**config.mk**
```make
export PLATFORM = asap7
export DESIGN_NAME = ccx2max
export DESIGN_NICKNAME = d
export VERILOG_FILES = /design/src/rtl/ccx2max.sv
export SDC_FILE = /design/constraint.sdc
export NUM_CORES = 2
export LEC_CHECK = 0
export BUFFER_PORTS_ARGS = -buffer_cell BUFx2_ASAP7_75t_R
export CAP_MARGIN = 10
export CELL_PAD_IN_SITES_DETAIL_PLACEMENT = 1
export CELL_PAD_IN_SITES_GLOBAL_PLACEMENT = 2
export CORE_UTILIZATION = 41
export CORNER = BC
export DETAILED_ROUTE_END_ITERATION = 10
export GPL_TIMING_DRIVEN = 0
export PLACE_DENSITY_LB_ADDON = 0.05
export SLEW_MARGIN = 30
export SYNTH_ARGS = -nofsm -noshare
export SYNTH_HDL_FRONTEND = slang
export SYNTH_SLANG_ARGS = --single-unit
```
**constraint.sdc**
```tcl
# times in ps, capacitances in fF
create_clock -name gclk -period 340 [get_ports gclk]
set_clock_uncertainty 10 [all_clocks]
set_input_delay 85 -clock gclk [delete_from_list [all_inputs] [get_ports gclk]]
set_output_delay 85 -clock gclk [all_outputs]
set_load 2 [all_outputs]
```
**src/rtl/ccx2max.sv**
```systemverilog
// ccx2max: bridges SPARC CCX request/return ports to 32-bit Maxeler streams.
module ccx2max #(
  parameter int PCX_WIDTH      = 124,
  parameter int CPX_WIDTH      = 145,
  parameter int MAX_D_WIDTH    = 32,
  parameter int PCX_FIFO_DEPTH = 16
) (
  input  logic                   gclk,
  input  logic                   reset,
  input  logic [4:0]             spc_pcx_req_pq,
  input  logic                   spc_pcx_atom_pq,
  input  logic [PCX_WIDTH-1:0]   spc_pcx_data_pa,
  output logic [4:0]             pcx_spc_grant_px,
  output logic                   cpx_spc_data_rdy_cx2,
  output logic [CPX_WIDTH-1:0]   cpx_spc_data_cx2,
  output logic [MAX_D_WIDTH-1:0] max_pcx_data,
  input  logic                   max_pcx_read,
  output logic                   max_pcx_empty,
  output logic                   max_pcx_almost_empty,
  input  logic                   max_cpx_valid,
  input  logic [MAX_D_WIDTH-1:0] max_cpx_data,
  output logic                   max_cpx_stall,
  input  logic                   max_cpx_ctl_valid,
  input  logic [MAX_D_WIDTH-1:0] max_cpx_ctl_data,
  output logic                   max_cpx_ctl_stall
);
  localparam int AW = $clog2(PCX_FIFO_DEPTH);
  typedef enum logic [1:0] {S_W0, S_W1, S_W2, S_W3} st_t;
  logic [4:0] req_q, req_d;
  logic atom_q, atom_d, cap_q, cap_d;
  logic [PCX_WIDTH-1:0] sdat_q [2];
  logic [PCX_WIDTH-1:0] sdat_d [2];
  logic [4:0] sreq_q [2];
  logic [4:0] sreq_d [2];
  logic [1:0] satm_q, satm_d, scnt_q, scnt_d;
  logic swp_q, swp_d, srp_q, srp_d;
  st_t st_q, st_d;
  logic go, wr, pop, push, rd;
  logic [PCX_WIDTH-1:0] head;
  logic [MAX_D_WIDTH-1:0] wdat;
  logic [4:0] grant_q, grant_d;
  logic [MAX_D_WIDTH-1:0] mem_q [PCX_FIFO_DEPTH];
  logic [MAX_D_WIDTH-1:0] mem_d [PCX_FIFO_DEPTH];
  logic [AW-1:0] wp_q, wp_d, rp_q, rp_d;
  logic [AW:0] cnt_q, cnt_d;
  logic [4:0] mask_q, mask_d, mbase, slot;
  logic [CPX_WIDTH-1:0] asm_q, asm_d, held_q, held_d, out_q, out_d;
  logic afl_q, afl_d, hv_q, hv_d, cmp_q, cmp_d, sec_q, sec_d, rdy_q, rdy_d;
  logic acc, done;
  logic [2:0] idx;
  logic unused;
  assign unused = &{1'b0, max_cpx_ctl_data[MAX_D_WIDTH-1:4], max_cpx_data[MAX_D_WIDTH-1:18]};
  // Request capture: data arrives the cycle after req, into a 2-deep staging buffer
  always_comb begin
    req_d  = spc_pcx_req_pq;
    atom_d = spc_pcx_atom_pq;
    cap_d  = |spc_pcx_req_pq;
    pop    = st_q == S_W3;
    push   = cap_q && (scnt_q != 2'd2 || pop);
    sdat_d = sdat_q;
    sreq_d = sreq_q;
    satm_d = satm_q;
    if (push) begin
      sdat_d[swp_q] = spc_pcx_data_pa;
      sreq_d[swp_q] = req_q;
      satm_d[swp_q] = atom_q;
    end
    swp_d  = swp_q ^ push;
    srp_d  = srp_q ^ pop;
    scnt_d = scnt_q + {1'b0, push} - {1'b0, pop};
  end
  always_ff @(posedge gclk)
    if (reset) st_q <= S_W0;
    else st_q <= st_d;
  always_comb begin
    go   = scnt_q != 2'd0 && ((AW+1)'(PCX_FIFO_DEPTH) - cnt_q) >= (AW+1)'(4);
    st_d = st_q == S_W0 ? (go ? S_W1 : S_W0) : st_t'(st_q + 2'd1);
  end
  // Word 0 goes out in the same cycle the transfer is launched
  always_comb begin
    head    = sdat_q[srp_q];
    wr      = st_q != S_W0 || go;
    wdat    = st_q == S_W0 ? {satm_q[srp_q], 3'b000, head[123:96]} :
              st_q == S_W1 ? head[95:64] :
              st_q == S_W2 ? head[63:32] : head[31:0];
    grant_d = pop ? sreq_q[srp_q] : 5'b0;
  end
  always_comb begin
    rd    = max_pcx_read && cnt_q != '0;
    mem_d = mem_q;
    if (wr) mem_d[wp_q] = wdat;
    wp_d  = wp_q + AW'(wr);
    rp_d  = rp_q + AW'(rd);
    cnt_d = cnt_q + (AW+1)'(wr) - (AW+1)'(rd);
  end
  assign max_pcx_data         = cnt_q == '0 ? '0 : mem_q[rp_q];
  assign max_pcx_empty        = cnt_q == '0;
  assign max_pcx_almost_empty = cnt_q <= (AW+1)'(1);
  assign pcx_spc_grant_px     = grant_q;
  // Return assembly: data and control words are consumed together
  always_comb begin
    idx   = max_cpx_ctl_data[2:0];
    acc   = max_cpx_valid && max_cpx_ctl_valid && !max_cpx_stall;
    slot  = idx < 3'd5 ? 5'b00001 << idx : 5'b0;
    mbase = max_cpx_ctl_data[3] ? 5'b0 : mask_q;
    asm_d = asm_q;
    if (acc && idx == 3'd0) asm_d[144:128] = max_cpx_data[16:0];
    if (acc && idx == 3'd1) asm_d[127:96] = max_cpx_data;
    if (acc && idx == 3'd2) asm_d[95:64] = max_cpx_data;
    if (acc && idx == 3'd3) asm_d[63:32] = max_cpx_data;
    if (acc && idx == 3'd4) asm_d[31:0] = max_cpx_data;
    afl_d  = (acc && idx == 3'd0) ? max_cpx_data[17] : afl_q;
    done   = acc && (mbase | slot) == 5'h1f;
    mask_d = done ? 5'b0 : acc ? (mbase | slot) : mask_q;
  end
  // An atomic packet waits in held_q until its partner completes, then both go out back to back
  always_comb begin
    rdy_d  = 1'b0;
    out_d  = out_q;
    cmp_d  = 1'b0;
    sec_d  = 1'b0;
    hv_d   = hv_q;
    held_d = held_q;
    if (sec_q) begin
      out_d = held_q;
      rdy_d = 1'b1;
      hv_d  = 1'b0;
    end
    if (done) begin
      cmp_d = 1'b1;
      if (hv_q) begin
        out_d  = held_q;
        rdy_d  = 1'b1;
        held_d = asm_d;
        sec_d  = 1'b1;
      end else if (afl_d) begin
        held_d = asm_d;
        hv_d   = 1'b1;
      end else begin
        out_d = asm_d;
        rdy_d = 1'b1;
      end
    end
  end
  assign max_cpx_stall        = cmp_q | sec_q;
  assign max_cpx_ctl_stall    = cmp_q | sec_q;
  assign cpx_spc_data_rdy_cx2 = rdy_q;
  assign cpx_spc_data_cx2     = out_q;
  always_ff @(posedge gclk)
    if (reset) begin
      req_q   <= '0;
      atom_q  <= 1'b0;
      cap_q   <= 1'b0;
      sdat_q  <= '{default: '0};
      sreq_q  <= '{default: '0};
      satm_q  <= '0;
      scnt_q  <= '0;
      swp_q   <= 1'b0;
      srp_q   <= 1'b0;
      grant_q <= '0;
      mem_q   <= '{default: '0};
      wp_q    <= '0;
      rp_q    <= '0;
      cnt_q   <= '0;
      mask_q  <= '0;
      asm_q   <= '0;
      held_q  <= '0;
      out_q   <= '0;
      afl_q   <= 1'b0;
      hv_q    <= 1'b0;
      cmp_q   <= 1'b0;
      sec_q   <= 1'b0;
      rdy_q   <= 1'b0;
    end else begin
      req_q   <= req_d;
      atom_q  <= atom_d;
      cap_q   <= cap_d;
      sdat_q  <= sdat_d;
      sreq_q  <= sreq_d;
      satm_q  <= satm_d;
      scnt_q  <= scnt_d;
      swp_q   <= swp_d;
      srp_q   <= srp_d;
      grant_q <= grant_d;
      mem_q   <= mem_d;
      wp_q    <= wp_d;
      rp_q    <= rp_d;
      cnt_q   <= cnt_d;
      mask_q  <= mask_d;
      asm_q   <= asm_d;
      held_q  <= held_d;
      out_q   <= out_d;
      afl_q   <= afl_d;
      hv_q    <= hv_d;
      cmp_q   <= cmp_d;
      sec_q   <= sec_d;
      rdy_q   <= rdy_d;
    end
endmodule

```
**asap7_excerpts/config.mk**
```make
# Some lines of asap7/config.mk
# The design's config.mk overrides what is set with ?=.
export DONT_USE_CELLS          = *x1p*_ASAP7* *xp*_ASAP7*
export DONT_USE_CELLS          += SDF* ICG*
export PLACE_DENSITY ?= 0.60
export MIN_ROUTING_LAYER       ?= M2
export MIN_CLK_ROUTING_LAYER   ?= M4
export MAX_ROUTING_LAYER       ?= M7
```
**asap7_excerpts/tech.lef**
```lef
# Some lines of asap7/lef/asap7_tech_1x_201209.lef
LAYER M2
  TYPE ROUTING ;
  DIRECTION HORIZONTAL ;
  WIDTH 0.018 ;
  PITCH 0.045 0.036 ;
END M2
LAYER M3
  TYPE ROUTING ;
  DIRECTION VERTICAL ;
  PITCH 0.036 ;
  WIDTH 0.018 ;
END M3
LAYER M4
  TYPE ROUTING ;
  DIRECTION HORIZONTAL ;
  PITCH 0.048 ;
  WIDTH 0.024 ;
END M4
LAYER M5
  TYPE ROUTING ;
  DIRECTION VERTICAL ;
  PITCH 0.048 ;
  WIDTH 0.024 ;
END M5
LAYER M6
  TYPE ROUTING ;
  DIRECTION HORIZONTAL ;
  PITCH 0.064 ;
  WIDTH 0.032 ;
END M6
LAYER M7
  TYPE ROUTING ;
  DIRECTION VERTICAL ;
  PITCH 0.064 ;
  WIDTH 0.032 ;
  TYPE ROUTING ;
  DIRECTION VERTICAL ;
END M7
# Some lines of asap7/lef/asap7sc7p5t_28_R_1x_220121a.lef
SITE asap7sc7p5t
  CLASS CORE ;
  SIZE 0.054 BY 0.270 ;
END asap7sc7p5t
```
**asap7_excerpts/setRC.tcl**
```tcl
# Some lines of asap7/setRC.tcl
# Resistance in kohm and capacitance in fF, per um of wire. Final timing uses extracted values instead.
set_layer_rc -layer M2 -resistance 4.62311E-02 -capacitance 1.84542E-01
set_layer_rc -layer M3 -resistance 3.63251E-02 -capacitance 1.53955E-01
set_layer_rc -layer M4 -resistance 2.03083E-02 -capacitance 1.89434E-01
set_layer_rc -layer M5 -resistance 1.93005E-02 -capacitance 1.71593E-01
set_layer_rc -layer M6 -resistance 1.18619E-02 -capacitance 1.76146E-01
set_layer_rc -layer M7 -resistance 1.25311E-02 -capacitance 1.47030E-01
set_wire_rc -signal -resistance 3.23151E-02 -capacitance 1.73323E-01
set_wire_rc -clock -resistance 5.13971E-02 -capacitance 1.44549E-01
```
**asap7_excerpts/cells.lib**
```liberty
/* An excerpt, not the whole library; the values are those that the flow read. Cells: for some kinds
   of gate, the type with the most instances after synthesis. It also covers part of the worst setup
   path after synthesis. Some of that path's arcs have their delay table, with only the index points
   near the path's slews and loads. Where several tables fit an arc's edges, the slowest sets its
   delay; tables that set no delay on this path are left out. Further tables are examples, with
   their first few index points only. Units and nominal conditions, the same in each file, are given
   once. Other cells, attributes and tables are omitted. */
/* asap7/lib/NLDM/asap7sc7p5t_AO_RVT_FF_nldm_211120.lib.gz */
library (asap7sc7p5t_AO_RVT_FF_nldm_211120) {
  delay_model : table_lookup;
  capacitive_load_unit (1,ff);
  leakage_power_unit : "1pW";
  time_unit : "1ps";
  voltage_unit : "1V";
  nom_temperature : 0;
  nom_voltage : 0.77;
  operating_conditions (PVT_0P77V_0C) {
    process : 1;
    temperature : 0;
    voltage : 0.77;
  }
  lu_table_template (delay_template_7x7_x1) {
    variable_1 : input_net_transition;
    variable_2 : total_output_net_capacitance;
  }
  cell (AO21x1_ASAP7_75t_R) {
    area : 0.08748;
    pin (Y) {
      direction : output;
      function : "(A1 * A2) + (B)";
      timing () {
        related_pin : "A2";
        timing_sense : positive_unate;
        timing_type : combinational;
        cell_rise (delay_template_7x7_x1) {
          index_1 ("10, 20");
          index_2 ("1.44, 2.88, 5.76");
          values ( \
            "16.0403, 20.1113, 27.8128", \
            "18.2661, 22.3658, 30.0145" \
          );
        }
      }
    }
    pin (A1) {
      direction : input;
      capacitance : 0.620008;
      rise_capacitance : 0.620008;
      fall_capacitance : 0.611597;
    }
    pin (A2) {
      direction : input;
      capacitance : 0.634173;
      rise_capacitance : 0.634173;
      fall_capacitance : 0.634001;
    }
    pin (B) {
      direction : input;
      capacitance : 0.634463;
      rise_capacitance : 0.626818;
      fall_capacitance : 0.634463;
    }
  }
}
/* asap7/lib/NLDM/asap7sc7p5t_INVBUF_RVT_FF_nldm_220122.lib.gz */
library (asap7sc7p5t_INVBUF_RVT_FF_nldm_211120) {
  lu_table_template (delay_template_7x7_x1) {
    variable_1 : input_net_transition;
    variable_2 : total_output_net_capacitance;
  }
  cell (BUFx2_ASAP7_75t_R) {
    area : 0.0729;
    leakage_power () {
      value : 86.9786;
    }
    pin (Y) {
      direction : output;
      function : "A";
      timing () {
        related_pin : "A";
        timing_sense : positive_unate;
        timing_type : combinational;
        cell_fall (delay_template_7x7_x1) {
          index_1 ("10, 20");
          index_2 ("2.88, 5.76");
          values ( \
            "17.2451, 21.0313", \
            "20.3794, 24.1683" \
          );
        }
      }
    }
    pin (A) {
      direction : input;
      capacitance : 0.577042;
      rise_capacitance : 0.577042;
      fall_capacitance : 0.576706;
    }
  }
  cell (INVx1_ASAP7_75t_R) {
    area : 0.04374;
    leakage_power () {
      value : 32.6162;
    }
    pin (Y) {
      direction : output;
      function : "!A";
    }
    pin (A) {
      direction : input;
      capacitance : 0.683716;
      rise_capacitance : 0.683678;
      fall_capacitance : 0.683716;
    }
  }
}
/* asap7/lib/NLDM/asap7sc7p5t_OA_RVT_FF_nldm_211120.lib.gz */
library (asap7sc7p5t_OA_RVT_FF_nldm_211120) {
  lu_table_template (delay_template_7x7_x1) {
    variable_1 : input_net_transition;
    variable_2 : total_output_net_capacitance;
  }
  power_lut_template (power_template_7x7_x1) {
    variable_1 : input_transition_time;
    variable_2 : total_output_net_capacitance;
  }
  cell (OA211x2_ASAP7_75t_R) {
    area : 0.11664;
    leakage_power () {
      value : 109.87;
    }
    pin (Y) {
      direction : output;
      function : "(A1 * B * C) + (A2 * B * C)";
      internal_power () {
        related_pin : "C";
        when : "(!A1 * A2 * B)";
        rise_power (power_template_7x7_x1) {
          index_1 ("5, 10");
          index_2 ("1.44, 2.88, 5.76");
          values ( \
            "0.241871, 0.248194, 0.257926", \
            "0.239628, 0.245737, 0.255553" \
          );
        }
      }
    }
    pin (A1) {
      direction : input;
      capacitance : 0.541166;
      rise_capacitance : 0.536639;
      fall_capacitance : 0.541166;
    }
    pin (A2) {
      direction : input;
      capacitance : 0.570419;
      rise_capacitance : 0.570067;
      fall_capacitance : 0.570419;
    }
    pin (B) {
      direction : input;
      capacitance : 0.437017;
      rise_capacitance : 0.437017;
      fall_capacitance : 0.430291;
    }
    pin (C) {
      direction : input;
      capacitance : 0.447261;
      rise_capacitance : 0.447261;
      fall_capacitance : 0.439142;
    }
  }
  cell (OAI21x1_ASAP7_75t_R) {
    area : 0.11664;
    pin (Y) {
      direction : output;
      function : "(!A1 * !A2) + (!B)";
      timing () {
        related_pin : "B";
        timing_sense : negative_unate;
        timing_type : combinational;
        when : "(!A1 * A2)";
        cell_rise (delay_template_7x7_x1) {
          index_1 ("10, 20");
          index_2 ("0.72, 1.44");
          values ( \
            "5.77036, 7.0775", \
            "7.50921, 9.28714" \
          );
        }
      }
    }
    pin (A1) {
      direction : input;
      capacitance : 1.23921;
      rise_capacitance : 1.23921;
      fall_capacitance : 1.22492;
    }
    pin (A2) {
      direction : input;
      capacitance : 1.07892;
      rise_capacitance : 1.07761;
      fall_capacitance : 1.07892;
    }
    pin (B) {
      direction : input;
      capacitance : 1.37889;
      rise_capacitance : 1.37827;
      fall_capacitance : 1.37889;
    }
  }
}
/* asap7/lib/NLDM/asap7sc7p5t_SIMPLE_RVT_FF_nldm_211120.lib.gz */
library (asap7sc7p5t_SIMPLE_RVT_FF_nldm_250407) {
  lu_table_template (delay_template_7x7) {
    variable_1 : input_net_transition;
    variable_2 : total_output_net_capacitance;
  }
  cell (NAND2x1_ASAP7_75t_R) {
    area : 0.08748;
    pin (Y) {
      direction : output;
      function : "(!A) + (!B)";
      timing () {
        related_pin : "A";
        timing_sense : negative_unate;
        timing_type : combinational;
        cell_fall (delay_template_7x7) {
          index_1 ("10, 20");
          index_2 ("1.44, 2.88, 5.76");
          values ( \
            "8.19198, 11.166, 17.006", \
            "9.55224, 12.9468, 19.0134" \
          );
        }
      }
    }
    pin (A) {
      direction : input;
      capacitance : 1.07898;
      rise_capacitance : 1.07898;
      fall_capacitance : 1.04531;
    }
    pin (B) {
      direction : input;
      capacitance : 1.08055;
      rise_capacitance : 1.07894;
      fall_capacitance : 1.08055;
    }
  }
  cell (NOR3x1_ASAP7_75t_R) {
    area : 0.16038;
    pin (Y) {
      direction : output;
      function : "(!A * !B * !C)";
      timing () {
        related_pin : "B";
        timing_sense : negative_unate;
        timing_type : combinational;
        cell_rise (delay_template_7x7) {
          index_1 ("5, 10, 20");
          index_2 ("1.44, 2.88, 5.76, 11.52");
          values ( \
            "10.1253, 13.9165, 21.4225, 36.3844", \
            "11.4086, 15.2188, 22.7375, 37.6992", \
            "13.3781, 17.5859, 25.1534, 40.143" \
          );
        }
      }
    }
    pin (A) {
      direction : input;
      capacitance : 1.43523;
      rise_capacitance : 1.43523;
      fall_capacitance : 1.43052;
    }
    pin (B) {
      direction : input;
      capacitance : 1.39649;
      rise_capacitance : 1.34722;
      fall_capacitance : 1.39649;
    }
    pin (C) {
      direction : input;
      capacitance : 1.3572;
      rise_capacitance : 1.30257;
      fall_capacitance : 1.3572;
    }
  }
}
/* asap7/lib/NLDM/asap7sc7p5t_SEQ_RVT_FF_nldm_220123.lib */
library (asap7sc7p5t_SEQ_RVT_FF_nldm_220123) {
  power_lut_template (passive_power_template_7x1) {
    variable_1 : input_transition_time;
  }
  cell (DFFHQNx1_ASAP7_75t_R) {
    area : 0.2916;
    leakage_power () {
      value : 150.698;
    }
    pin (QN) {
      direction : output;
      function : "IQN";
    }
    pin (CLK) {
      direction : input;
      capacitance : 0.52201;
      rise_capacitance : 0.517449;
      fall_capacitance : 0.52201;
      internal_power () {
        when : "(!D * !QN)";
        fall_power (passive_power_template_7x1) {
          index_1 ("5, 10, 20");
          values ( \
            "0.729938, 0.724046, 0.718802" \
          );
        }
      }
    }
    pin (D) {
      direction : input;
      capacitance : 0.62135;
      rise_capacitance : 0.62135;
      fall_capacitance : 0.619256;
    }
    ff (IQN,IQNN) {
      clocked_on : "CLK";
      next_state : "!D";
    }
  }
}
```
-- Word-level counts from Yosys, hierarchy flattened
Cells that the tools add are included.
- bits in writable memories: 0
- bits in latches: 0
- memories kept: 0
- output and inout bits: 187
- register bits: 1248
- memory bits (read-only): 0
- mux-type cells: 53
- bitwise operators: 10
- $lt $le $gt $ge: 12
- reductions and logical operators: 29
- div/mod/pow operators: 0
- add/subtract/negate cells: 8
- multiply operators: 0
- shift-type cells: 1
- eq/ne operators: 9
- operators with widths (kind ; count):
    2-to-1 mux 145 bit ; 6
    bitwise mux 512 bit ; 1
    2-to-1 mux 124 bit ; 4
    2-to-1 mux 32 bit ; 11
    bitwise mux 248 bit ; 1
    binary-select mux 32 bit (select 4 bit) ; 1
    demux 32 bit (select 4 bit) ; 1
    demux 124 bit (select 1 bit) ; 1
    2-to-1 mux 5 bit ; 6
    2-to-1 mux 17 bit ; 1
    2-to-1 mux 1 bit ; 15
    logical AND 1 bit ; 14
    bitwise mux 10 bit ; 1
    greater-or-equal comparator 5 bit, second input constant ; 2
    NOT 4 -> 5 bit ; 2
    adder 4 x 1 -> 4 bit ; 2
    == test 3 x 2 -> 1 bit, second input constant ; 2
    nonzero test 2 bit ; 3
    OR reduction 2 bit ; 3
    adder 5 x 1 -> 5 bit ; 1
    demux 5 bit (select 1 bit) ; 1
    == test 5 bit, second input constant ; 1
    greater-or-equal comparator 5 x 3 -> 1 bit, second input constant ; 1
    <= comparator 5 x 1 -> 1 bit, second input constant ; 1
    other kinds (33) ; 40

-- Depth between registers and ports, before layout
- depth after elaboration: 8
- gate-level depth with buffers: 11

-- Least setup slack after synthesis
No wires, ideal clock.
- path kind: input-to-reg
- start: input max_cpx_ctl_data[1]
- end: register held_q[25]
- stages: 10
- setup slack: 42.7 ps
- path buffers: 5
- arrival time: 272.8 ps
- setup time: 14.5 ps
- required time: 315.5 ps
- path through: BUFx3 NOR3x1 BUFx3 AO21x1 NAND2x1 BUFx3 BUFx4f BUFx2 OR5x1 OAI21x1
- word-level cells in the longest chain between the ends: 6
- elaborated cells on any way between the ends: 16
- classes of those cells: order compare (1); eq/ne (2); shift (1); mux (5); bitwise (1); reduce/logical (6)
- ends and longest elaborated chain (item ; line ; RTL):
    start, declared ; 24 ; input logic [MAX_D_WIDTH-1:0] max_cpx_ctl_data,
    less-than comparator 3 bit / left shift 1 x 3 -> 5 bit (equally long branches) ; 104 ; slot = idx < 3'd5 ? 5'b00001 << idx : 5'b0;
    2-to-1 mux 5 bit ; 104 ;
    bitwise OR 5 bit ; 113 ; done = acc && (mbase | slot) == 5'h1f;
    == test 5 bit ; 113 ;
    logical AND 1 bit ; 113 ;
    AND reduction 2 bit (no source line) ; n/a ;
    end signal, assigned ; 191 ; held_q <= held_d;
    end, declared ; 47 ; logic [CPX_WIDTH-1:0] asm_q, asm_d, held_q, held_d, out_q, out_d;
Parallel ways exist; a longest one is shown, timed or not. The select of a mux whose other input is x is not followed.
A chain may end at the register's enable or synchronous reset.

-- Final worst setup path
- start: register rp_q[0]
- end: output max_pcx_data[27]
- word-level cells in the longest chain between the ends: 5
- ends and longest elaborated chain (item ; line ; RTL):
    start, declared ; 44 ; logic [AW-1:0] wp_q, wp_d, rp_q, rp_d;
    start signal, assigned ; 187 ; rp_q <= rp_d;
    NOT 4 -> 5 bit (not written as such) ; 96 ; assign max_pcx_data = cnt_q == '0 ? '0 : mem_q[rp_q];
    binary-select mux 32 bit (select 4 bit) ; 96 ;
    2-to-1 mux 32 bit (not written as such) (2 in series) ; 96 ;
    2-to-1 mux 32 bit ; 96 ;
    end, declared ; 16 ; output logic [MAX_D_WIDTH-1:0] max_pcx_data,
Every way passes these cells. The select of a mux whose other input is x is not followed.

-- Cells and area after synthesis, for the excerpt's cell types
- instances and area (cell ; count ; total area (sq um)):
    DFFHQNx1 ; 1248 ; 363.917
    OA211x2 ; 1155 ; 134.719
    INVx1 ; 868 ; 37.966
    BUFx2 ; 697 ; 50.811
    NAND2x1 ; 678 ; 59.311
    AO21x1 ; 577 ; 50.476
    OAI21x1 ; 31 ; 3.616
    NOR3x1 ; 1 ; 0.160
    other types (33) ; 1937 ; 226.748
    total ; 7192 ; 927.725

-- Slew, load and delay along the worst setup path after synthesis
No wires, ideal clock.
- path kind: input-to-reg
- arrival at the input port: 85.0 ps
- arc by arc (cell ; arc ; edge in and out ; slew at the input (ps) ; fanout ; load capacitance (fF) ; arc delay (ps)):
    BUFx3 ; A->Y ; fall->fall ; 0.0 ; 9 ; 7.41 ; 16.3
    NOR3x1 ; B->Y ; fall->rise ; 15.4 ; 3 ; 3.55 ; 18.2
    BUFx3 ; A->Y ; rise->rise ; 27.5 ; 10 ; 7.19 ; 23.1
    AO21x1 ; A2->Y ; rise->rise ; 17.8 ; 2 ; 1.64 ; 18.4
    NAND2x1 ; A->Y ; rise->fall ; 13.3 ; 2 ; 1.68 ; 9.2
    BUFx3 ; A->Y ; fall->fall ; 12.1 ; 10 ; 6.28 ; 19.2
    BUFx4f ; A->Y ; fall->fall ; 13.6 ; 10 ; 7.69 ; 19.1
    BUFx2 ; A->Y ; fall->fall ; 13.0 ; 10 ; 5.62 ; 21.8
    OR5x1 ; E->Y ; fall->fall ; 17.0 ; 1 ; 1.38 ; 36.3
    OAI21x1 ; B->Y ; fall->rise ; 15.0 ; 1 ; 0.62 ; 6.4
- arrival time: 272.8 ps
- required time: 315.5 ps
- setup slack: 42.7 ps

==> results.sh <==
export IMPL_relSlewSlack_pct=63.3
export IMPL_rsz0062_at_grt="yes"
export IMPL_fin_crit_ps=407
export IMPL_synth_xor_area_share_pct=0.156
export IMPL_synth_comb_area_leader="compound AO/OA/AOI/OAI gates"
export IMPL_gp_congestion=0.630
export IMPL_ir_drop_mv=10.6
export IMPL_cts_buffer_depth=3
export IMPL_criticalPathCategory="reg -> out"
export IMPL_ys_seq_elements=1248
export IMPL_fmax_mhz=2450
export IMPL_dp_hpwl_um=25600
export IMPL_syn_nets=7392
export IMPL_track_usage_pct=15.6
export IMPL_synth_area_um2=928
export IMPL_hold_path_class="in -> reg"
export IMPL_clk_latency_ps=82
export IMPL_routed_wl_um=33400
export IMPL_cp_start_kind="flop"
export IMPL_wl_m4_um=2900
export IMPL_drc=0
export IMPL_m3_length_um=16400
export IMPL_clock_sinks=1248
export IMPL_die_w_um=49.6
export IMPL_critPathCaptureType="output pin"
export IMPL_multi_input_area_um2=468
export IMPL_grt_pass1_vias=65400
export IMPL_drt_vias_per_instance=9.02
export IMPL_worstPathRequired_ps=245
export IMPL_async_reset_ff_share_pct=0
export IMPL_leakage_uw=0.706
export IMPL_synth_adder_area_share_pct=0.0220
export IMPL_fin_cells=8203
export IMPL_num_antenna_cells=0
export IMPL_powerDensity_nw_per_um2=16900
export IMPL_maxCapViolations=0
export IMPL_fin_setup_tns_ps=-1995
export IMPL_worst_pin_slew_ps=117
export IMPL_placedCellCount=7984
export IMPL_fin_crit_sh_pct=120
export IMPL_start_util_pct=41.3
export IMPL_syn_to_final_growth_pct=9.86
export IMPL_coreArea_um2=2250
export IMPL_io_buffers=354
export IMPL_synth_warnings=1
export IMPL_syn_inst=7192
export IMPL_violations="negative setup slack"
export IMPL_fin_nets=7908
export IMPL_status="finished, violations left"
export IMPL_post_place_ws_ps=-41.0
export IMPL_final_max_slew_viol_count=0
export IMPL_synth_seq_area_share_pct=39.2
export IMPL_crit_arrival_ps=313
export IMPL_m2_length_um=13100
export IMPL_synth_avg_cell_area_um2=0.129
export IMPL_drt_initial_drc_count=1842
export IMPL_wl_per_cell_um=4.07
export IMPL_cpPeakStageDelay_ps=53
export IMPL_via_count=74000
export IMPL_power_uw=17200
export IMPL_die_h_um=49.6
export IMPL_critical_path_n_buffers_inverters=4
export IMPL_fill_cells=14200
export IMPL_ant_nets=0
export IMPL_ys_flop_type="DFFHQNx1"
export IMPL_grt_pass1_wl_um=45400
export IMPL_htreeDepth=3
export IMPL_path_clk_slew_ps=14
export IMPL_grt_max_degree=25
export IMPL_dr_pass1_iters=6
export IMPL_synth_compound_area_share_pct=33.0
export IMPL_synthSimpleGateAreaFrac_pct=17.2
export IMPL_dieArea_um2=2460
export IMPL_io_pins=386
export IMPL_critical_path_peak_fanout=10
export IMPL_crit_chain="INVx3 -> BUFx3 -> BUFx4f -> OA211x2 -> OR3x1 -> AND3x1 -> OA21x2 -> BUFx2"
export IMPL_cp_slowest_cell="DFFHQNx2"
export IMPL_hold_violations=0
export IMPL_num_rows=175
export IMPL_synthDistinctLibCells=41
export IMPL_overflow=0
export IMPL_worst_slack_ps=-67.5
export IMPL_cts_tree="built"
export IMPL_worst_hold_slack_ps=16.1
export IMPL_path_delay_family="buffers and inverters"
export IMPL_root_buffer="BUFx16f"
export IMPL_setup_viol=32
export IMPL_drive_above_1_share_pct=40.5
export IMPL_seq_area_um2=364
export IMPL_numCtsBuffers=72
## flip-flops by register name, summed over array words and instances, names as in the netlist, 4 cells and up
register,count
asm_q,145
cnt_q,5
cpx_spc_data_cx2,145
held_q,145
mask_q,5
mem_q,512
pcx_spc_grant_px,5
req_q,5
rp_q,4
sdat_q,248
sreq_q,10
wp_q,4
## cell usage in the layout, fill, tap and decap left out, types with 6 or more instances in the layout
master	n
AND3x1	125
BUFx24	72
OA22x2	14
OAI21x1	31
AO222x2	10
NAND2x2	6
AO22x1	128
NAND2x1	676
OAI22x1	32
AND2x2	169
INVx1	866
XNOR2x2	7
BUFx3	113
DFFHQNx1	1247
INVx3	10
OR5x1	22
BUFx12	13
OR4x1	71
OR2x2	84
AO221x1	116
AO21x1	577
AOI21x1	94
OA21x2	124
NOR2x1	296
BUFx6f	36
AOI221x1	7
OR3x1	212
AOI211x1	25
BUFx16f	9
BUFx12f	9
OA211x2	1155
BUFx4f	27
OA31x2	204
AND5x1	66
AND4x1	18
BUFx2	1056
## Yosys cell counts, types with 25 or more instances
cell,number,area (µm²)
AND2x2,169,14.8
OR4x1,71,7.25
AO22x1,128,16.8
AND3x1,125,10.9
BUFx2,697,50.8
OR2x2,84,7.35
OAI22x1,32,4.67
AOI211x1,25,4.37
AO21x1,577,50.5
OA21x2,124,12.7
AO221x1,116,16.9
NOR2x1,296,25.9
OR3x1,215,18.8
OA31x2,204,44.6
DFFHQNx1,1248,364
AND5x1,66,7.70
BUFx3,68,5.95
OA211x2,1155,135
INVx1,868,38.0
AOI21x1,94,11.0
OAI21x1,31,3.62
NAND2x1,678,59.3
## final cells by class
| class | count | share of cell area, % |
|---|---|---|
| clock inverters | 15 | 0.166 |
| repair buffers | 443 | 3.23 |
| multi-input cells | 4296 | 45.9 |
| well taps | 438 | 1.25 |
| inverters | 870 | 3.74 |
| flip-flops and latches | 1248 | 35.7 |
| clock buffers | 116 | 3.88 |
| plain buffers | 777 | 6.14 |
## repair_timing
item,in CTS,in global routing
hold buffers,75,0
setup endpoints to repair,33,59
gates resized for setup,173,18
cloned,7,1
endpoints found under the hold margin,103,0
pin swaps,13,5
setup buffers,6,0
## per-layer routing
layer	vias up	GRT usage, %	part of all wire (%)
M1	26200	-	-
M2	42800	36.7	39
M3	4388	33.0	49
M4	529	3.46	8.7
M5	18	2.52	2.5
M6	10	0.0927	0.075
M7	-	0.256	0.19
## cell families (layout without fill, tap and decap cells)
logic type                 after synthesis  after routing
xor gates and xnor gates                 9              9
and+or+nand+nor                       1759           1759
buffers and inverters                 1648           2221
AOI/OAI and AO/OA                     2527           2527
DFF                                   1248           1248
adders and majority gates                1              1
## stage by stage
stage	utilization [%]	area, µm²
5_1_grt	45.4	1020
3_5_place_dp	43.0	966
4_1_cts	45.4	1020
6_report	45.4	1020
3_3_place_gp	43.0	966
2_1_floorplan	-	928
## power breakdown
| group | switching, µW | internal, µW |
|---|---|---|
| combinational | 3150 | 2150 |
| clock | 2180 | 3470 |
| sequential | 222 | 6060 |
## path summary, 6_finish.rpt
kind                        from  depth (start not counted)               endpoint  slack (ps)
min          spc_pcx_data_pa[46]                          2            sdat_q[170]          16
max                      rp_q[0]                          8       max_pcx_data[27]         -67
min reg2reg          held_q[112]                          2  cpx_spc_data_cx2[112]          31
max reg2reg                srp_q                          8             mem_q[281]           6
(Power assumes the default switching activity.)
